This design was run with modified .lib files in place of the original ASAP7 PDK's. Gate delays, capacitances and power were changed (see the excerpt below), so these are not the results of the original ASAP7. The PDK's .lef, .gds and wire RC files are unchanged.

File: config.mk
export PLATFORM = asap7
export DESIGN_NAME = mips_boot_loader
export DESIGN_NICKNAME = d
export VERILOG_FILES = /design/src/rtl/mips_boot_loader.sv
export SDC_FILE = /design/constraint.sdc
export NUM_CORES = 1
export LEC_CHECK = 0
export BC_NLDM_LIB_FILES = /design/modified/asap7sc7p5t_AO_RVT_FF_nldm_211120.lib /design/modified/asap7sc7p5t_INVBUF_RVT_FF_nldm_220122.lib /design/modified/asap7sc7p5t_OA_RVT_FF_nldm_211120.lib /design/modified/asap7sc7p5t_SIMPLE_RVT_FF_nldm_211120.lib /design/modified/asap7sc7p5t_SEQ_RVT_FF_nldm_220123.lib
export BUFFER_PORTS_ARGS = -buffer_cell BUFx2_ASAP7_75t_R
export CORE_MARGIN = 0.5
export CORE_UTILIZATION = 55
export CORNER = BC
export DETAILED_ROUTE_END_ITERATION = 8
export HOLD_SLACK_MARGIN = 8.0
export PLACE_DENSITY = 0.77
export REMOVE_ABC_BUFFERS = 1
export SKIP_CTS_REPAIR_TIMING = 1
export SYNTH_ARGS = -nofsm -noshare
export SYNTH_HDL_FRONTEND = slang
export SYNTH_SLANG_ARGS = --single-unit
export TNS_END_PERCENT = 20
File: constraint.sdc
# times in ps, capacitances in fF
create_clock -name clk -period 730 [get_ports clk]
set_input_delay 36.5 -clock clk [delete_from_list [all_inputs] [get_ports clk]]
set_output_delay 36.5 -clock clk [all_outputs]
set_load 5 [all_outputs]
File: src/rtl/mips_boot_loader.sv
// Boot loader for the multi-cycle mips core: receives a length-prefixed, checksummed
// byte image, writes it word-by-word into instruction memory, then releases the core.
module mips_boot_loader #(
  parameter int ADDR_W   = 10,
  parameter int RST_HOLD = 4
) (
  input  logic              clk,
  input  logic              reset,
  input  logic              reload,
  input  logic              rx_valid,
  input  logic [7:0]        rx_data,
  output logic              rx_ready,
  output logic              imem_we,
  output logic [ADDR_W-1:0] imem_addr,
  output logic [31:0]       imem_wdata,
  output logic              cpu_reset,
  output logic              done,
  output logic              error,
  output logic [ADDR_W:0]   loaded_words
);

  localparam int HOLD_W = $clog2(RST_HOLD + 2);
  localparam logic [16:0] MAX_WORDS = 17'(1 << ADDR_W);
  localparam logic [ADDR_W:0] ONE_WORD = (ADDR_W + 1)'(1);

  typedef enum logic [2:0] {
    S_HDR_HI = 3'd0,
    S_HDR_LO = 3'd1,
    S_DATA   = 3'd2,
    S_CHK    = 3'd3,
    S_HOLD   = 3'd4,
    S_RUN    = 3'd5,
    S_ERR    = 3'd6
  } state_t;

  state_t              state_r, state_s;
  logic [7:0]          hdr_hi_r;
  logic [7:0]          acc_r;
  logic [ADDR_W:0]     word_count_r;
  logic [1:0]          byte_idx_r;
  logic [23:0]         asm_r;
  logic [HOLD_W-1:0]   hold_cnt_r;
  logic                take_s, word_done_s, last_word_s;
  logic [15:0]         n_full_s;

  // Byte-stream handshake; reload blocks acceptance so it wins over a pending byte
  always_comb begin
    rx_ready = 1'b0;
    if (reload) begin
      rx_ready = 1'b0;
    end else begin
      case (state_r)
        S_HDR_HI, S_HDR_LO, S_DATA, S_CHK, S_ERR: rx_ready = 1'b1;
        default:                                  rx_ready = 1'b0;
      endcase
    end
  end

  assign take_s      = rx_valid && rx_ready;
  assign n_full_s    = {hdr_hi_r, rx_data};
  assign word_done_s = take_s && (state_r == S_DATA) && (byte_idx_r == 2'd3);
  assign last_word_s = ((loaded_words + ONE_WORD) == word_count_r);

  // Next-state logic
  always_comb begin
    state_s = state_r;
    if (reload) begin
      state_s = S_HDR_HI;
    end else begin
      case (state_r)
        S_HDR_HI: begin
          if (take_s) state_s = S_HDR_LO;
          else        state_s = state_r;
        end
        S_HDR_LO: begin
          if (!take_s)                        state_s = state_r;
          else if ({1'b0, n_full_s} > MAX_WORDS) state_s = S_ERR;
          else if (n_full_s == 16'd0)          state_s = S_CHK;
          else                                 state_s = S_DATA;
        end
        S_DATA: begin
          if (word_done_s && last_word_s) state_s = S_CHK;
          else                            state_s = state_r;
        end
        S_CHK: begin
          if (!take_s)                state_s = state_r;
          else if (rx_data == acc_r)  state_s = S_HOLD;
          else                        state_s = S_ERR;
        end
        S_HOLD: begin
          if (hold_cnt_r == HOLD_W'(RST_HOLD)) state_s = S_RUN;
          else                                 state_s = state_r;
        end
        S_RUN:   state_s = S_RUN;
        S_ERR:   state_s = S_ERR;
        default: state_s = S_HDR_HI;
      endcase
    end
  end

  // State register
  always_ff @(posedge clk or negedge reset) begin
    if (!reset) state_r <= S_HDR_HI;
    else        state_r <= state_s;
  end

  // Header capture, word assembly, checksum accumulation and hold counting
  always_ff @(posedge clk or negedge reset) begin
    if (!reset) begin
      hdr_hi_r     <= 8'd0;
      acc_r        <= 8'd0;
      word_count_r <= '0;
      byte_idx_r   <= 2'd0;
      asm_r        <= 24'd0;
      hold_cnt_r   <= '0;
      loaded_words <= '0;
    end else if (reload) begin
      acc_r        <= 8'd0;
      byte_idx_r   <= 2'd0;
      hold_cnt_r   <= '0;
      loaded_words <= '0;
    end else begin
      if (take_s && (state_r == S_HDR_HI || state_r == S_HDR_LO || state_r == S_DATA))
        acc_r <= acc_r + rx_data;
      case (state_r)
        S_HDR_HI: if (take_s) hdr_hi_r <= rx_data;
        S_HDR_LO: begin
          if (take_s) begin
            word_count_r <= n_full_s[ADDR_W:0];
            byte_idx_r   <= 2'd0;
          end
        end
        S_DATA: begin
          if (take_s) begin
            byte_idx_r <= byte_idx_r + 2'd1;
            asm_r      <= {asm_r[15:0], rx_data};
            if (byte_idx_r == 2'd3) loaded_words <= loaded_words + ONE_WORD;
          end
        end
        S_HOLD:  hold_cnt_r <= hold_cnt_r + HOLD_W'(1);
        default: hold_cnt_r <= hold_cnt_r;
      endcase
    end
  end

  // Registered outputs: write strobe fires on the edge after a word's last byte
  always_ff @(posedge clk or negedge reset) begin
    if (!reset) begin
      imem_we    <= 1'b0;
      imem_addr  <= '0;
      imem_wdata <= 32'd0;
      cpu_reset  <= 1'b1;
      done       <= 1'b0;
      error      <= 1'b0;
    end else begin
      imem_we   <= word_done_s;
      cpu_reset <= (state_s != S_RUN);
      done      <= (state_s == S_RUN);
      error     <= (state_s == S_ERR);
      if (reload) begin
        imem_addr <= '0;
      end else if (word_done_s) begin
        imem_addr  <= loaded_words[ADDR_W-1:0];
        imem_wdata <= {asm_r, rx_data};
      end
    end
  end

endmodule

File: asap7_excerpts/config.mk
# Excerpt of asap7/config.mk
# The design's config.mk overrides what is set with ?=.
export DONT_USE_CELLS          = *x1p*_ASAP7* *xp*_ASAP7*
export DONT_USE_CELLS          += SDF* ICG*
export IO_PLACER_H             ?= M4
export IO_PLACER_V             ?= M5
export PLACE_DENSITY ?= 0.60
export MIN_ROUTING_LAYER       ?= M2
export MIN_CLK_ROUTING_LAYER   ?= M4
export MAX_ROUTING_LAYER       ?= M7
File: asap7_excerpts/tech.lef
# Excerpt of asap7/lef/asap7_tech_1x_201209.lef
LAYER M2
  TYPE ROUTING ;
  DIRECTION HORIZONTAL ;
  WIDTH 0.018 ;
  PITCH 0.045 0.036 ;
END M2
LAYER M3
  TYPE ROUTING ;
  DIRECTION VERTICAL ;
  PITCH 0.036 ;
  WIDTH 0.018 ;
END M3
LAYER M4
  TYPE ROUTING ;
  DIRECTION HORIZONTAL ;
  PITCH 0.048 ;
  WIDTH 0.024 ;
END M4
LAYER M5
  TYPE ROUTING ;
  DIRECTION VERTICAL ;
  PITCH 0.048 ;
  WIDTH 0.024 ;
END M5
LAYER M6
  TYPE ROUTING ;
  DIRECTION HORIZONTAL ;
  PITCH 0.064 ;
  WIDTH 0.032 ;
END M6
LAYER M7
  TYPE ROUTING ;
  DIRECTION VERTICAL ;
  PITCH 0.064 ;
  WIDTH 0.032 ;
  TYPE ROUTING ;
  DIRECTION VERTICAL ;
END M7
# Excerpt of asap7/lef/asap7sc7p5t_28_R_1x_220121a.lef
SITE asap7sc7p5t
  CLASS CORE ;
  SIZE 0.054 BY 0.270 ;
END asap7sc7p5t
File: asap7_excerpts/setRC.tcl
# Excerpt of asap7/setRC.tcl
# Resistance in kohm and capacitance in fF, per um of wire. Final timing uses extracted values instead.
set_layer_rc -layer M2 -resistance 4.62311E-02 -capacitance 1.84542E-01
set_layer_rc -layer M3 -resistance 3.63251E-02 -capacitance 1.53955E-01
set_layer_rc -layer M4 -resistance 2.03083E-02 -capacitance 1.89434E-01
set_layer_rc -layer M5 -resistance 1.93005E-02 -capacitance 1.71593E-01
set_layer_rc -layer M6 -resistance 1.18619E-02 -capacitance 1.76146E-01
set_layer_rc -layer M7 -resistance 1.25311E-02 -capacitance 1.47030E-01
set_wire_rc -signal -resistance 3.23151E-02 -capacitance 1.73323E-01
set_wire_rc -clock -resistance 5.13971E-02 -capacitance 1.44549E-01
File: asap7_excerpts/modified/cells.lib
/* Modified .lib (not the original ASAP7 values) */
/* Excerpt of the modified library that the flow read. Cells: for some kinds of gate, the type with
   the most instances after synthesis (run 1). It also covers part of the worst setup path after
   layout (run 1). Some of that path's arcs have their delay table, with only the index points near
   the path's slews and loads. Where several tables fit an arc's edges, the slowest sets its delay;
   tables that set no delay on this path are left out. Further tables are examples, with their first
   few index points only. Units and nominal conditions, the same in each file, are given once. Other
   cells, attributes and tables are omitted. */
/* /design/modified/asap7sc7p5t_AO_RVT_FF_nldm_211120.lib (modified) */
library (asap7sc7p5t_AO_RVT_FF_nldm_211120) {
  delay_model : table_lookup;
  capacitive_load_unit (1,ff);
  leakage_power_unit : "1pW";
  time_unit : "1ps";
  voltage_unit : "1V";
  input_threshold_pct_fall : 50;
  input_threshold_pct_rise : 50;
  nom_voltage : 0.77;
  output_threshold_pct_fall : 50;
  output_threshold_pct_rise : 50;
  slew_lower_threshold_pct_fall : 10;
  slew_lower_threshold_pct_rise : 10;
  slew_upper_threshold_pct_fall : 90;
  slew_upper_threshold_pct_rise : 90;
  lu_table_template (delay_template_7x7_x1) {
    variable_1 : input_net_transition;
    variable_2 : total_output_net_capacitance;
  }
  power_lut_template (power_template_7x7_x1) {
    variable_1 : input_transition_time;
    variable_2 : total_output_net_capacitance;
  }
  cell (AO21x1_ASAP7_75t_R) {
    area : 0.08748;
    leakage_power () {
      value : 36.0866;
    }
    pin (Y) {
      direction : output;
      function : "(A1 * A2) + (B)";
      max_capacitance : 46.08;
      timing () {
        related_pin : "A1";
        timing_sense : positive_unate;
        timing_type : combinational;
        cell_rise (delay_template_7x7_x1) {
          index_1 ("5, 10, 20");
          index_2 ("0.72, 1.44, 2.88");
          values ( \
            "22.7652, 26.9649, 34.4871", \
            "24.3861, 28.5927, 36.105", \
            "27.0699, 31.3534, 38.9456" \
          );
        }
      }
      internal_power () {
        related_pin : "B";
        when : "(!A1 * !A2)";
        rise_power (power_template_7x7_x1) {
          index_1 ("5, 10");
          index_2 ("0.72, 1.44");
          values ( \
            "0.090931, 0.0952088", \
            "0.0865649, 0.0900849" \
          );
        }
      }
    }
    pin (A1) {
      direction : input;
      capacitance : 0.620008;
    }
    pin (A2) {
      direction : input;
      capacitance : 0.634173;
    }
    pin (B) {
      direction : input;
      capacitance : 0.634463;
    }
  }
}
/* /design/modified/asap7sc7p5t_INVBUF_RVT_FF_nldm_220122.lib (modified) */
library (asap7sc7p5t_INVBUF_RVT_FF_nldm_211120) {
  lu_table_template (delay_template_7x7_x1) {
    variable_1 : input_net_transition;
    variable_2 : total_output_net_capacitance;
  }
  cell (BUFx2_ASAP7_75t_R) {
    area : 0.0729;
    leakage_power () {
      value : 49.5778;
    }
    pin (Y) {
      direction : output;
      function : "A";
      max_capacitance : 92.16;
    }
    pin (A) {
      direction : input;
      capacitance : 0.652057;
    }
  }
  cell (BUFx3_ASAP7_75t_R) {
    area : 0.08748;
    pin (Y) {
      direction : output;
      function : "A";
      max_capacitance : 92.16;
      timing () {
        related_pin : "A";
        timing_sense : positive_unate;
        timing_type : combinational;
        cell_fall (delay_template_7x7_x1) {
          index_1 ("160, 320");
          index_2 ("23.04, 46.08");
          values ( \
            "86.1785, 113.255", \
            "107.944, 135.064" \
          );
        }
      }
    }
    pin (A) {
      direction : input;
      capacitance : 0.78367;
    }
  }
  cell (INVx1_ASAP7_75t_R) {
    area : 0.04374;
    leakage_power () {
      value : 21.5267;
    }
    pin (Y) {
      direction : output;
      function : "!A";
      max_capacitance : 46.08;
    }
    pin (A) {
      direction : input;
      capacitance : 0.96404;
    }
  }
  cell (INVx3_ASAP7_75t_R) {
    area : 0.0729;
    pin (Y) {
      direction : output;
      function : "!A";
      max_capacitance : 92.16;
      timing () {
        related_pin : "A";
        timing_sense : negative_unate;
        timing_type : combinational;
        cell_fall (delay_template_7x7_x1) {
          index_1 ("40, 80, 160");
          index_2 ("46.08, 92.16");
          values ( \
            "71.1409, 122.41", \
            "89.841, 140.883", \
            "117.652, 177.878" \
          );
        }
      }
    }
    pin (A) {
      direction : input;
      capacitance : 2.76282;
    }
  }
}
/* /design/modified/asap7sc7p5t_OA_RVT_FF_nldm_211120.lib (modified) */
library (asap7sc7p5t_OA_RVT_FF_nldm_211120) {
  lu_table_template (delay_template_7x7_x1) {
    variable_1 : input_net_transition;
    variable_2 : total_output_net_capacitance;
  }
  power_lut_template (power_template_7x7_x1) {
    variable_1 : input_transition_time;
    variable_2 : total_output_net_capacitance;
  }
  cell (OA21x2_ASAP7_75t_R) {
    area : 0.10206;
    leakage_power () {
      value : 68.6679;
    }
    pin (Y) {
      direction : output;
      function : "(A1 * B) + (A2 * B)";
      max_capacitance : 92.16;
      timing () {
        related_pin : "B";
        timing_sense : positive_unate;
        timing_type : combinational;
        when : "(A1 * !A2)";
        cell_rise (delay_template_7x7_x1) {
          index_1 ("20, 40, 80");
          index_2 ("1.44, 2.88");
          values ( \
            "19.6889, 22.3364", \
            "22.5815, 25.2981", \
            "26.7447, 29.516" \
          );
        }
      }
      internal_power () {
        related_pin : "B";
        when : "(!A1 * A2)";
        rise_power (power_template_7x7_x1) {
          index_1 ("5, 10, 20");
          index_2 ("1.44, 2.88");
          values ( \
            "0.24321, 0.254465", \
            "0.236601, 0.24711", \
            "0.231274, 0.238794" \
          );
        }
      }
    }
    pin (A1) {
      direction : input;
      capacitance : 0.933719;
    }
    pin (A2) {
      direction : input;
      capacitance : 0.97922;
    }
    pin (B) {
      direction : input;
      capacitance : 0.960845;
    }
  }
}
/* /design/modified/asap7sc7p5t_SIMPLE_RVT_FF_nldm_211120.lib (modified) */
library (asap7sc7p5t_SIMPLE_RVT_FF_nldm_250407) {
  lu_table_template (delay_template_7x7) {
    variable_1 : input_net_transition;
    variable_2 : total_output_net_capacitance;
  }
  cell (AND3x1_ASAP7_75t_R) {
    area : 0.08748;
    cell_leakage_power : 38.6894;
    leakage_power () {
      value : 38.6894;
    }
    pin (Y) {
      direction : output;
      function : "(A * B * C)";
      max_capacitance : 46.08;
      timing () {
        related_pin : "A";
        timing_sense : positive_unate;
        timing_type : combinational;
        cell_rise (delay_template_7x7) {
          index_1 ("5, 10");
          index_2 ("0.72, 1.44, 2.88");
          values ( \
            "25.174, 29.2654, 36.2518", \
            "27.1809, 31.2496, 38.2251" \
          );
        }
      }
    }
    pin (A) {
      direction : input;
      capacitance : 0.881985;
    }
    pin (B) {
      direction : input;
      capacitance : 0.826803;
    }
    pin (C) {
      direction : input;
      capacitance : 0.871313;
    }
  }
  cell (FAx1_ASAP7_75t_R) {
    area : 0.20412;
    cell_leakage_power : 58.172;
    leakage_power () {
      value : 58.172;
    }
    pin (CON) {
      direction : output;
      function : "(!A * !B) + (!A * !CI) + (!B * !CI)";
      max_capacitance : 46.08;
      timing () {
        related_pin : "A";
        timing_sense : negative_unate;
        timing_type : combinational;
        cell_rise (delay_template_7x7) {
          index_1 ("5, 10, 20");
          index_2 ("0.72, 1.44, 2.88");
          values ( \
            "15.5912, 19.7869, 28.086", \
            "17.0944, 21.3042, 29.628", \
            "19.8444, 24.0539, 32.3987" \
          );
        }
      }
    }
    pin (SN) {
      direction : output;
      function : "(A * B * !CI) + (A * !B * CI) + (!A * B * CI) + (!A * !B * !CI)";
      max_capacitance : 46.08;
    }
    pin (A) {
      direction : input;
      capacitance : 2.12501;
    }
    pin (B) {
      direction : input;
      capacitance : 2.33166;
    }
    pin (CI) {
      direction : input;
      capacitance : 1.71734;
    }
  }
  cell (NAND2x1_ASAP7_75t_R) {
    area : 0.08748;
    cell_leakage_power : 42.3532;
    leakage_power () {
      value : 42.3532;
    }
    pin (Y) {
      direction : output;
      function : "(!A) + (!B)";
      max_capacitance : 46.08;
      timing () {
        related_pin : "B";
        timing_sense : negative_unate;
        timing_type : combinational;
        cell_rise (delay_template_7x7) {
          index_1 ("80, 160");
          index_2 ("0.72, 1.44, 2.88");
          values ( \
            "19.1621, 24.2227, 32.2184", \
            "27.1453, 33.6562, 44.3045" \
          );
        }
      }
    }
    pin (A) {
      direction : input;
      capacitance : 1.42425;
    }
    pin (B) {
      direction : input;
      capacitance : 1.42633;
    }
  }
  cell (NAND2x2_ASAP7_75t_R) {
    area : 0.1458;
    pin (Y) {
      direction : output;
      function : "(!A) + (!B)";
      max_capacitance : 92.16;
      timing () {
        related_pin : "B";
        timing_sense : negative_unate;
        timing_type : combinational;
        cell_rise (delay_template_7x7) {
          index_1 ("80, 160");
          index_2 ("23.04, 46.08");
          values ( \
            "64.4176, 96.9304", \
            "86.7437, 125.961" \
          );
        }
      }
    }
    pin (A) {
      direction : input;
      capacitance : 2.7708;
    }
    pin (B) {
      direction : input;
      capacitance : 2.93272;
    }
  }
  cell (NOR2x1_ASAP7_75t_R) {
    area : 0.08748;
    cell_leakage_power : 18.8079;
    leakage_power () {
      value : 18.8079;
    }
    pin (Y) {
      direction : output;
      function : "(!A * !B)";
      max_capacitance : 46.08;
      timing () {
        related_pin : "B";
        timing_sense : negative_unate;
        timing_type : combinational;
        cell_fall (delay_template_7x7) {
          index_1 ("40, 80");
          index_2 ("11.52, 23.04");
          values ( \
            "74.1655, 120.983", \
            "95.3013, 143.676" \
          );
        }
      }
    }
    pin (A) {
      direction : input;
      capacitance : 1.19838;
    }
    pin (B) {
      direction : input;
      capacitance : 1.21461;
    }
  }
  cell (OR3x1_ASAP7_75t_R) {
    area : 0.08748;
    cell_leakage_power : 34.9472;
    leakage_power () {
      value : 34.9472;
    }
    pin (Y) {
      direction : output;
      function : "(A) + (B) + (C)";
      max_capacitance : 46.08;
      timing () {
        related_pin : "A";
        timing_sense : positive_unate;
        timing_type : combinational;
        cell_rise (delay_template_7x7) {
          index_1 ("5, 10");
          index_2 ("0.72, 1.44, 2.88");
          values ( \
            "13.5803, 16.4099, 21.7135", \
            "15.4934, 18.3265, 23.6403" \
          );
        }
      }
    }
    pin (A) {
      direction : input;
      capacitance : 0.895562;
    }
    pin (B) {
      direction : input;
      capacitance : 0.840066;
    }
    pin (C) {
      direction : input;
      capacitance : 0.885387;
    }
  }
  cell (TIEHIx1_ASAP7_75t_R) {
    area : 0.04374;
    cell_leakage_power : 0.415126;
    leakage_power () {
      value : 0.415126;
    }
    pin (H) {
      direction : output;
      function : "1";
    }
  }
  cell (XNOR2x2_ASAP7_75t_R) {
    area : 0.16038;
    cell_leakage_power : 63.2897;
    leakage_power () {
      value : 63.2897;
    }
    pin (Y) {
      direction : output;
      function : "(A * B) + (!A * !B)";
      max_capacitance : 92.16;
      timing () {
        related_pin : "A";
        timing_sense : non_unate;
        timing_type : combinational;
        cell_rise (delay_template_7x7) {
          index_1 ("5, 10");
          index_2 ("1.44, 2.88, 5.76");
          values ( \
            "33.3838, 37.0343, 43.5883", \
            "35.244, 38.9032, 45.4506" \
          );
        }
      }
    }
    pin (A) {
      direction : input;
      capacitance : 1.26622;
    }
    pin (B) {
      direction : input;
      capacitance : 1.18678;
    }
  }
}
/* /design/modified/asap7sc7p5t_SEQ_RVT_FF_nldm_220123.lib (modified) */
library (asap7sc7p5t_SEQ_RVT_FF_nldm_220123) {
  lu_table_template (delay_template_7x7) {
    variable_1 : input_net_transition;
    variable_2 : total_output_net_capacitance;
  }
  power_lut_template (passive_power_template_7x1) {
    variable_1 : input_transition_time;
  }
  cell (DFFASRHQNx1_ASAP7_75t_R) {
    area : 0.37908;
    leakage_power () {
      value : 125.843;
    }
    pin (QN) {
      direction : output;
      function : "IQN";
      max_capacitance : 46.08;
      timing () {
        related_pin : "CLK";
        timing_sense : non_unate;
        timing_type : rising_edge;
        cell_rise (delay_template_7x7) {
          index_1 ("5, 10, 20");
          index_2 ("2.88, 5.76");
          values ( \
            "56.0295, 67.7399", \
            "57.8784, 69.5864", \
            "61.1547, 72.8663" \
          );
        }
      }
    }
    pin (CLK) {
      direction : input;
      capacitance : 0.548436;
      internal_power () {
        when : "(!D * !RESETN * !SETN * !QN)";
        rise_power (passive_power_template_7x1) {
          index_1 ("5, 10, 20");
          values ( \
            "0.42816, 0.421965, 0.415964" \
          );
        }
      }
    }
    pin (D) {
      direction : input;
      capacitance : 0.679538;
    }
    pin (RESETN) {
      direction : input;
      capacitance : 0.875171;
    }
    pin (SETN) {
      direction : input;
      capacitance : 1.26926;
    }
    ff (IQN,IQNN) {
      clear : "!SETN";
      clocked_on : "CLK";
      next_state : "!D";
      preset : "!RESETN";
    }
  }
}
Results with the modified .lib:
# Yosys cells after proc, flatten, opt, wreduce, memory -nomap -nowiden
# Index checks and enable logic that the tools add are counted.
# Widths: inputs -> output; s select.
[totals]
ff_bits = 116
input_bits = 12
output_inout_bits = 58
[classes]
addsub = 4
magnitude_cmp = 1
eq_ne = 15
muxes = 26
bitwise = 1
n_reduce_logical = 23
[op_table]
columns = ["operator", "n"]
rows = [
  ["$mux 11", 4],
  ["$mux 3", 9],
  ["$pmux 3 s7", 1],
  ["$mux 10", 2],
  ["$eq 3x3->1 const B", 6],
  ["$gt 16x11->1 const B", 1],
  ["$logic_not 16->1", 1],
  ["$mux 8", 2],
  ["$reduce_and 3->1", 5],
  ["$reduce_bool 2->1", 6],
  ["$add 11x1->11 const B", 1],
  ["$eq 11x11->1", 1],
  ["$ne 3x3->1 const B", 3],
  ["$add 8x8->8", 1],
  ["$eq 8x8->1", 1],
  ["$mux 2", 4],
  ["$eq 3x2->1 const B", 2],
  ["$logic_and 1x1->1", 5],
  ["$reduce_or 5->1", 1],
  ["$pmux 2 s2", 1],
  ["$add 3x1->3 const B", 1],
  ["$eq 3x1->1 const B", 1],
  ["$logic_not 3->1", 1],
  ["$mux 1", 3],
  ["other kinds (6)", 7],
]

# Logic depth before layout (Yosys ltp)
# Gate-level depths: netlist (run 1).
[logic_depth]
word_depth = 12
mapped_depth = 13
ltp_nobuf = 13

# Least setup slack after synthesis (run 1)
# No wires, ideal clock.
[synth_timing]
path_type = "register to register"
from = "register acc_r[0]"
to = "register acc_r[7]"
setup_ps = 18.6
t_arrival_ps = 395.7
required_ps = 711.4
path_slack_ps = 315.7
path_stages_with_launch = 14
path_buffers = 0
synth_period_minus_slack_ps = 414.3
path_cell_list = "DFFASRHQNx1 > INVx1 > AND2x2 > FAx1 > INVx1 > FAx1 > INVx1 > MAJx2 > MAJx2 > FAx1 > FAx1 > XOR2x2 > AND3x1 > AO21x1"
[synth_between]
elab_chain_len = 3
[synth_rtl]
columns = ["element", "line", "rtl"]
rows = [
  ["from (decl)", "38", "logic [7:0] acc_r;"],
  ["from (signal assigned)", "124", "acc_r <= acc_r + rx_data;"],
  ["$add 8x8->8", "124", ""],
  ["$mux 8", "123", "if (take_s && (state_r == S_HDR_HI || state_r == S_HDR_LO || state_r == S_DATA))"],
  ["$mux 8", "117", "end else if (reload) begin"],
]
# No other way between the ends. The select of a mux whose other input is x is not followed.
# A chain may end at the register's enable or synchronous reset.

# Worst setup path after layout (run 1)
[layout_timing]
from = "register byte_idx_r[0]"
to = "register imem_wdata[23]"
[layout_between]
elab_chain_len = 3
[layout_rtl]
columns = ["element", "line", "rtl"]
rows = [
  ["from (decl)", "40", "logic [1:0] byte_idx_r;"],
  ["from (signal assigned)", "135", "byte_idx_r <= byte_idx_r + 2'd1;"],
  ["$eq 2x2->1", "61", "assign word_done_s = take_s && (state_r == S_DATA) && (byte_idx_r == 2'd3);"],
  ["$logic_and 1x1->1", "61", ""],
  ["$reduce_and 2->1 (no line)", "-", ""],
  ["to (signal assigned)", "164", "imem_wdata <= {asm_r, rx_data};"],
  ["to (decl)", "15", "output logic [31:0] imem_wdata,"],
]
# No other way between the ends.

# The excerpt's cells in the synthesized netlist (run 1)
[synth_cells_by_type]
columns = ["cell_type", "n", "area_um2"]
rows = [
  ["DFFASRHQNx1", 116, 43.973],
  ["INVx1", 82, 3.587],
  ["AO21x1", 55, 4.811],
  ["OA21x2", 38, 3.878],
  ["NAND2x1", 36, 3.149],
  ["NOR2x1", 32, 2.799],
  ["AND3x1", 24, 2.100],
  ["OR3x1", 23, 2.012],
  ["XNOR2x2", 21, 3.368],
  ["BUFx2", 16, 1.166],
  ["BUFx3", 14, 1.225],
  ["FAx1", 4, 0.816],
  ["INVx3", 2, 0.146],
  ["NAND2x2", 1, 0.146],
  ["TIEHIx1", 1, 0.044],
  ["types not in the excerpt (29)", 125, 14.697],
  ["total", 590, 87.917],
]

# Slew, load and delay along the final worst setup path (run 1)
# Extracted parasitics: loads include the wires, and delays are computed at the effective capacitance, not at the whole load.
[layout_path_start]
path_type = "register to register"
launch_clock_arrival_ps = 100.4
[layout_path_arcs]
columns = ["cell_type", "pins", "edge_in_out", "input_wire_delay_ps", "input_transition_ps", "fanout", "load_fF", "cell_delay_ps", "t_out_ps"]
rows = [
  ["DFFASRHQNx1", "CLK to QN", "rise to rise", 0.0, 17.1, 4, 4.29, 65.8, 166.3],
  ["NOR2x1", "B to Y", "rise to fall", 0.2, 44.4, 14, 15.41, 90.8, 257.3],
  ["NAND2x2", "B to Y", "fall to rise", 0.8, 152.2, 22, 33.45, 98.6, 356.7],
  ["INVx3", "A to Y", "rise to fall", 7.4, 146.4, 48, 53.61, 116.5, 480.5],
  ["BUFx3", "A to Y", "fall to fall", 9.6, 182.4, 24, 30.10, 95.9, 586.0],
  ["NAND2x1", "B to Y", "fall to rise", 4.0, 89.2, 1, 1.07, 22.6, 612.6],
  ["OA21x2", "B to Y", "rise to rise", 0.1, 25.0, 1, 0.78, 19.2, 631.9],
]
[layout_path_end]
t_arrival_ps = 632.0
required_ps = 814.9
path_slack_ps = 182.9

Results with the modified .lib:
==> flow_summary.ini, run 1 <==
[finish]
final_nets = 801
syn_to_final_growth_pct = 19.2
fin_cells = 890
num_antenna_cells = 0
drive_above_1_share = 0.308
fin_util = 0.671

[worst_hold_path]
hp-class = in2reg

[timing]
hold_violations = 0
drv_slew = 0
min_period_ps = 547
setup_tns_ps = 0
rsz0062_at_grt = false
setup_viol = 0
relSlewSlack = 0.368
final.period_utilization = 0.749
worst_slack_ps = 183
timing.fmax_ghz = 1.83
max_slew.worst_pin.slew_ps = 202
skew_ps = 9.45

[die]
die_w_um = 13.6
ioPinCount = 70
die-area_um2 = 186
die_h_um = 13.6
start_util = 0.563
fp-row-count = 46
core_area_um2 = 156

[drt]
routed_wl_um = 1550
route.vias.total = 5877
drt_pass1_iterations = 4
wl_per_cell_um = 1.74
drt_iter0_drc = 100
antenna_left = 0
viasPerCell = 6.60
drc_errors = 0

[grt]
overflow = 0
grt_pass1_wl_um = 2460
grt_util_m4 = 0.0390
grtUsageTotal = 0.106
grt_max_degree = 65
m3_usage = 0.211
grt_util_m2 = 0.243
first_global_vias = 5257
top_usage_layer = M2

[power_and_ir_drop]
vdd_drop_max_mv = 2.37
power.total_uw = 684
p_leak_nw = 30.6
power.density_nw_per_um2 = 6520

[place]
place_ws_ps = 182
numPlacedInstances = 828
io_buffer_count = 69
gp_congestion = 0.581
place_hpwl_um = 1040

[logic_synthesis]
async_flop_share = 1.00
yosys.area.top_type_share = 0.500
netlist_area_um2 = 87.9
ys_warn_count = 1
ys_types = 44
avgSynthCellArea_um2 = 0.149
yosys.area.top_type = DFFASRHQNx1
synthCells = 590
synthTopCellsByArea = DFFASRHQNx1 (50%), AO21x1 (5.5%), OA21x2 (4.4%)
synth-seq-cells = 116
ys_seq_area_frac = 0.500
ys.flop_type = DFFASRHQNx1

[clock_tree]
root_buffer = BUFx4
clock_latency_ps = 106
path_clk_slew_ps = 19
cts_buffer_depth = 2
cts.htree.levels = 4
cts_num_sinks = 116
cts_made_buffers = 17
cts_tree = built

[worst_setup_path]
critPathKind = reg2reg
arrival_ps = 632
cp-start-kind = flop
worst_ep_required_time_ps = 815
cp-end-kind = flop
crit_path_max_fanout = 48

[job]
maxCapViolations = 0

[outcome]
status = complete, no violations
## area by class of cell
cell class | instances | area (um2)
tie cells | 116 | 5.07
clock inverters | 5 | 0.335
multi-input cells | 346 | 36.2
flip-flops and latches | 116 | 44.0
well taps | 92 | 2.68
clock buffers | 27 | 5.04
fillers | 769 | 51.5
repair buffers | 102 | 7.61
inverters | 86 | 3.88
## cell usage after synthesis (2+ instances only)
cell	number
DFFASRHQNx1	116
INVx1	82
AO21x1	55
OA21x2	38
NAND2x1	36
NOR2x1	32
AND3x1	24
AND2x2	23
OR3x1	23
OAI21x1	22
XNOR2x2	21
AOI21x1	17
BUFx2	16
BUFx3	14
AND4x1	7
OR4x1	7
BUFx4f	6
BUFx6f	5
XOR2x2	5
AND5x1	4
FAx1	4
OR2x2	4
OA211x2	3
AND2x4	2
AO32x1	2
INVx3	2
MAJx2	2
OR5x1	2
## sequential cells by signal (all words and copies together) (netlist names), 2 cells and up
signal / flops
imem_addr: 10
imem_wdata: 32
loaded_words: 11
acc_r: 8
state_r: 3
hold_cnt_r: 3
byte_idx_r: 2
hdr_hi_r: 8
asm_r: 24
word_count_r: 11
## where the power goes
part / switching [mW] / internal [mW]
clock: 0.109 / 0.195
combinational: 0.0566 / 0.0536
sequential: 0.0245 / 0.245
total: 0.190 / 0.494
## critical path, stage by stage (launching register included)
cell and delay [ps]:
DFFASRHQNx1 66, NOR2x1 91, NAND2x2 99, INVx3 116, BUFx3 96, NAND2x1 23, OA21x2 19
## metal layers
layer	routed length [um]	vias up	share of wire
M2	558	3267	0.36
M4	152	61	0.098
M6	0	0	0
M3	803	369	0.52
M1	-	2180	-
M7	0	-	0
M5	38	0	0.024
## final timing paths
kind                       depth (start not counted)  slack [ps]             end          start
max reg2reg                                        6         183  imem_wdata[23]  byte_idx_r[0]
max in group asynchronous                          5         627  imem_wdata[31]          reset
min reg2reg                                        2          57  imem_wdata[31]      asm_r[23]
max                                                6         183  imem_wdata[23]  byte_idx_r[0]
min in group asynchronous                          5          12       cpu_reset          reset
min                                                3           9     hdr_hi_r[4]     rx_data[4]
## through the flow
stage / hold slack, ps / cell area, um2
floorplan: 5.29 / 89.1
global placement: 58.9 / 97.1
detailed placement: 59.4 / 97.1
CTS: -24.1 / 103
global route: 8.43 / 105
finish: 8.88 / 105
## logic make-up after synthesis
logic type / count (synthesis) / synth area share
and+or+nand+nor: 171 / 0.182
AOI/OAI and AO/OA: 143 / 0.170
buffers and inverters: 127 / 0.0876
DFF: 116 / 0.500
xor gates and xnor gates: 26 / 0.0474
adders and majority gates: 6 / 0.0123
other: 1 / 0.000498
## cells in the final DEF (no fill, tap or decap), types with 3 or more instances in the layout
cell type      n
DFFASRHQNx1  116
TIEHIx1      116
BUFx2        100
INVx1         82
AO21x1        55
OA21x2        38
NAND2x1       36
NOR2x1        32
AND3x1        24
AND2x2        23
OR3x1         23
OAI21x1       22
XNOR2x2       21
AOI21x1       17
BUFx10        16
OR4x1          7
AND4x1         7
INVx3          5
XOR2x2         5
OR2x2          4
AND5x1         4
FAx1           4
BUFx12         4
BUFx8          4
INVx2          3
OA211x2        3
BUFx3          3
(Power assumes the default switching activity.)
==> inputs of run 2 (changes only) <==
Settings changed: ABC_AREA from default to 1.
Clock period 730 ps to 510 ps, I/O delays scaled along.
Results with the modified .lib:
==> run 2 against run 1 <==
Fmax is 18% higher. Non-clock buffer count grew 4. Area after synthesis is 3.7% lower. Sequential cell count is the same. Highest routed layer unchanged. Clock power is 55% higher. Register-to-register slack got worse by 140 ps. Critical endpoint is now imem_wdata[1]. Cell count is 1.7% higher. Via count down 1.0%. Clock skew down 4.2 ps. Sequential power is 64% higher.
==> flow_summary.ini, run 2 <==
[timing]
final.period_utilization = 0.907
min_period_ps = 463
hold_violations = 0
drv_slew = 0
relSlewSlack = 0.422
max_slew.worst_pin.slew_ps = 185
timing.fmax_ghz = 2.16
rsz0062_at_grt = false
setup_tns_ps = 0
setup_viol = 0
skew_ps = 5.22

[clock_tree]
cts_num_sinks = 116
path_clk_slew_ps = 17
cts_buffer_depth = 2
cts.htree.levels = 4
root_buffer = BUFx4
cts_made_buffers = 17
clock_latency_ps = 101
cts_tree = built

[grt]
grtUsageTotal = 0.110
grt_pass1_wl_um = 2510
overflow = 0
first_global_vias = 5430
grt_max_degree = 67

[logic_synthesis]
synth-seq-cells = 116
ys.flop_type = DFFASRHQNx1
ys_warn_count = 1
yosys.area.top_type_share = 0.519
netlist_area_um2 = 84.7
avgSynthCellArea_um2 = 0.145
ys_top_cells_by_count = INVx1 (118), DFFASRHQNx1 (116), AO21x1 (80), NOR2x1 (76), NAND2x1 (40)
ys_types = 30
synthCells = 585
yosysMostFrequentCell = INVx1
synthTopCellsByArea = DFFASRHQNx1 (52%), AO21x1 (8.3%), NOR2x1 (7.8%)
yosys.area.top_type = DFFASRHQNx1
async_flop_share = 1.00
ys_seq_area_frac = 0.519

[worst_setup_path]
reg2reg_slack_ps = 47
crit_buf_inv = 3
worst_ep_required_time_ps = 601
critPathTopFamily = simple AND/OR/NAND/NOR gates
rr_startpoint = state_r[0]
slowest_stage = DFFASRHQNx1
crit_path_max_fanout = 42
startpoint = state_r[0]
cp-end-kind = flop
slowest_delay_ps = 76
crit_top_cell = NAND2x2
cp-start-kind = flop
critPathKind = reg2reg
arrival_ps = 554
cp_cell_sequence = INVx3 -> NOR2x2 -> NAND2x2 -> NOR2x2 -> NAND2x2 -> INVx3 -> NAND2x2 -> BUFx3 -> NOR2x1 -> AO21x1

[finish]
final_common_cell = INVx1
num_antenna_cells = 0
syn_to_final_growth_pct = 23.4
largest-register = imem_wdata
mostFrequentLayoutCells = INVx1 (118), DFFASRHQNx1 (116), TIEHIx1 (116)
drive_above_1_share = 0.223
final_nets = 818
largest_register_ffs = 32
post-route-cell-area_um2 = 104
reg_top3 = imem_wdata: 32 flops, asm_r: 24 flops

[power_and_ir_drop]
power.total_mw = 1.10
power.density_nw_per_um2 = 10500
vdd_drop_max_mv = 3.30
p_leak_nw = 28.1

[drt]
routed_wl_um = 1550
wl_m4_um = 134
drc_errors = 0
route.vias.total = 5817
viasPerCell = 6.43
drt_pass1_iterations = 6
m2Wirelength_um = 548
antenna_left = 0
wl_per_cell_um = 1.71
drt_iter0_drc = 155
wl_m3_um = 824

[place]
io_buffer_count = 69
gp_congestion = 0.542
dpl_cell_area_um2 = 96.3
place_hpwl_um = 1080

[die]
die_w_um = 13.4
start_util = 0.564
fp-row-count = 45
die-area_um2 = 180
die_h_um = 13.4
core_area_um2 = 150
ioPinCount = 70

[worst_hold_path]
hp-class = in2reg
min_from = reload

[job]
maxCapViolations = 0

[outcome]
status = complete, no violations
run 2: area by class of cell:
type | instances | area (um2)
sequential | 116 | 44.0
multi-input combinational | 322 | 33.4
timing repair buffer | 106 | 8.03
fill | 787 | 45.8
inverter | 123 | 5.50
tap | 90 | 2.62
tie | 116 | 5.07
clock buffer | 29 | 5.72
clock inverter | 3 | 0.204
run 2: cells by family after synthesis:
kind of cell	share of synthesized area
compound gates	0.170
xor+xnor	0.0341
fa+ha+maj	0.0127
buf+inv	0.0864
flops	0.519
other cells	0.000516
simple gates	0.177
run 2: worst paths after layout:
kind / end / depth (start not counted)
setup / recovery: imem_wdata[1] / 10
hold / removal: state_r[0] / 5
setup reg to reg: imem_wdata[1] / 10
hold reg to reg: asm_r[19] / 1
max in group asynchronous: imem_wdata[16] / 6
min in group asynchronous: cpu_reset / 6
run 2: per-layer routing:
metal  GRT usage  share of wire
M2         0.247           0.35
M3         0.230           0.53
M4        0.0288          0.086
M5        0.0359          0.029
M6             0              0
M7             0              0
run 2: metrics by stage:
stage               hold slack, ps  cells  worst slack [ps]  utilization
floorplan                    -5.71    677              -111            -
global placement              50.6    844              72.3        0.641
detailed placement            50.4    844              60.4        0.641
CTS                          -33.6    876              54.3        0.681
global route                  11.0    905              35.7        0.695
finish                        15.9    905              47.4        0.695
run 2: worst register-to-register path, stage delays in order (launching register included):
cell	delay [ps]
DFFASRHQNx1	76
INVx3	24
NOR2x2	31
NAND2x2	22
NOR2x2	48
NAND2x2	35
INVx3	16
NAND2x2	19
BUFx3	74
NOR2x1	67
AO21x1	43
run 2: report_power, final:
group | switching (mW) | leakage [nW] | internal [mW] | total (mW)
Combinational | 0.104 | 16.7 | 0.0818 | 0.186
Sequential | 0.0527 | 8.26 | 0.387 | 0.440
Clock | 0.154 | 3.16 | 0.316 | 0.470
Total | 0.311 | 28.1 | 0.785 | 1.10
==> inputs of run 3 (changes only) <==
Settings changed: REMOVE_ABC_BUFFERS 1 to default, SETUP_SLACK_MARGIN from default to 40.0.
Clock period 510 ps to 440 ps, I/O delays scaled along.
Results with the modified .lib:
==> run 3 against run 2 <==
Setup slack improved by 8.2 ps. Sequential cell count did not move. Worst hold slack got worse by 5.7 ps. Combinational power rose by 17%. Register-to-register slack improved by 8 ps. Critical path depth rose by 2. Clock-buffer cell count fell by 3. Global-route usage fell by 0.12 points.
==> flow_summary.ini, run 3 (same netlist as run 2, synthesis figures left out) <==
[worst_setup_path]
worstRegToRegCells = 12
rr_startpoint = loaded_words[2]
critPathKind = reg2reg
r2r-end = state_r[0]
worst_ep_required_time_ps = 523
cp-start-kind = flop
arrival_ps = 468
crit_path_max_fanout = 5
cp-end-kind = flop
reg2reg_slack_ps = 56

[clock_tree]
clock_latency_ps = 101
root_buffer = BUFx4
cts.htree.levels = 4
cts_buffer_depth = 2
cts_tree = built
cts_made_buffers = 17
path_clk_slew_ps = 18
cts_num_sinks = 116

[timing]
final.period_utilization = 0.874
drv_slew = 0
hold_violations = 0
max_slew.worst_pin.slew_ps = 137
setup_viol = 0
setup_tns_ps = 0
relSlewSlack = 0.573
holdWs_ps = 10.2
timing.fmax_ghz = 2.60
min_period_ps = 384
rsz0062_at_grt = false
worst_slack_ps = 55.6
skew_ps = 5.54

[drt]
wl_m4_um = 149
antenna_left = 0
drt_iter0_drc = 214
m2Wirelength_um = 545
viasPerCell = 6.42
wl_per_cell_um = 1.70
drc_errors = 0
route.vias.total = 5921
routed_wl_um = 1570
wl_m3_um = 824
drt_pass1_iterations = 3

[power_and_ir_drop]
switching_share = 0.295
seqPwrFrac = 0.415
pwr-share-comb = 0.177
vdd_drop_max_mv = 4.49
power.total_mw = 1.23
power_frac_clock = 0.409
p_int_uw = 870
p_leak_nw = 29.3
power.density_nw_per_um2 = 11700
switching_power_uw = 364

[die]
start_util = 0.564
fp-row-count = 45
die-area_um2 = 180
die_h_um = 13.4
ioPinCount = 70
core_area_um2 = 150
die_w_um = 13.4

[place]
dpl_cell_area_um2 = 96.6
gp_congestion = 0.546
io_buffer_count = 69
numPlacedInstances = 847
place_ws_ps = 37.2
place_hpwl_um = 1080

[job]
maxCapViolations = 0

[finish]
post-route-cell-area_um2 = 106
largest_register_ffs = 32
largest-register = imem_wdata
mostFrequentLayoutCells = INVx1 (118), DFFASRHQNx1 (116), TIEHIx1 (116)
fin_util = 0.703
reg_top3 = imem_wdata: 32 flops, asm_r: 24 flops
num_antenna_cells = 0
final_nets = 836
drive_above_1_share = 0.242
syn_to_final_growth_pct = 24.8
fin_cells = 922
final_common_cell = INVx1

[outcome]
status = complete, no violations

[grt]
first_global_vias = 5355
grt_pass1_wl_um = 2490
grtUsageTotal = 0.109
overflow = 0
grt_max_degree = 78

[worst_hold_path]
holdPathStages = 4
min_from = rx_data[6]
hp-class = in2reg
min_to = word_count_r[6]
[run 3: worst max-delay path by stage]
stage                          from    endpoint  depth (start not counted)
finish              loaded_words[2]  state_r[0]                         12
CTS                 loaded_words[1]  state_r[0]                         14
global placement         state_r[0]   cpu_reset                         13
floorplan                state_r[0]   cpu_reset                         11
global route        loaded_words[2]   cpu_reset                         13
detailed placement       state_r[0]   cpu_reset                         13
[run 3: layout make-up]
type	instances	area, um2
fill	783	44.6
sequential	116	44.0
multi-input combinational	322	33.5
timing repair buffer	124	9.64
inverter	123	5.50
tie	116	5.07
clock buffer	26	5.06
tap	90	2.62
clock inverter	5	0.335
[run 3: power by group through the flow]
| stage | Clock, mW | Sequential (mW) | Combinational (mW) |
|---|---|---|---|
| 6_report | 0.504 | 0.512 | 0.218 |
| 5_1_grt | 0.522 | 0.515 | 0.229 |
| 4_1_cts | 0.508 | 0.512 | 0.207 |
| 3_5_place_dp | 0 | 0.523 | 0.206 |
| 3_3_place_gp | 0 | 0.522 | 0.202 |
| 2_1_floorplan | 0 | 0.514 | 0.179 |
[run 3: layer usage]
metal / track usage / vias up / share of wire
M1: - / 2196 / -
M3: 0.221 / 393 / 0.53
M4: 0.0290 / 57 / 0.095
M6: 0 / 0 / 0
M7: 0 / - / 0
M5: 0.0363 / 0 / 0.031
M2: 0.252 / 3275 / 0.35
[run 3: critical path: stages, from the launching register on]
cell and delay (ps):
DFFASRHQNx1 62, INVx1 37, NAND3x1 42, INVx1 33, NAND3x1 38, BUFx3 33
OAI21x1 15, AOI21x1 25, OA21x2 23, NAND2x1 10, OAI21x1 22, NAND2x1 14
INVx2 10
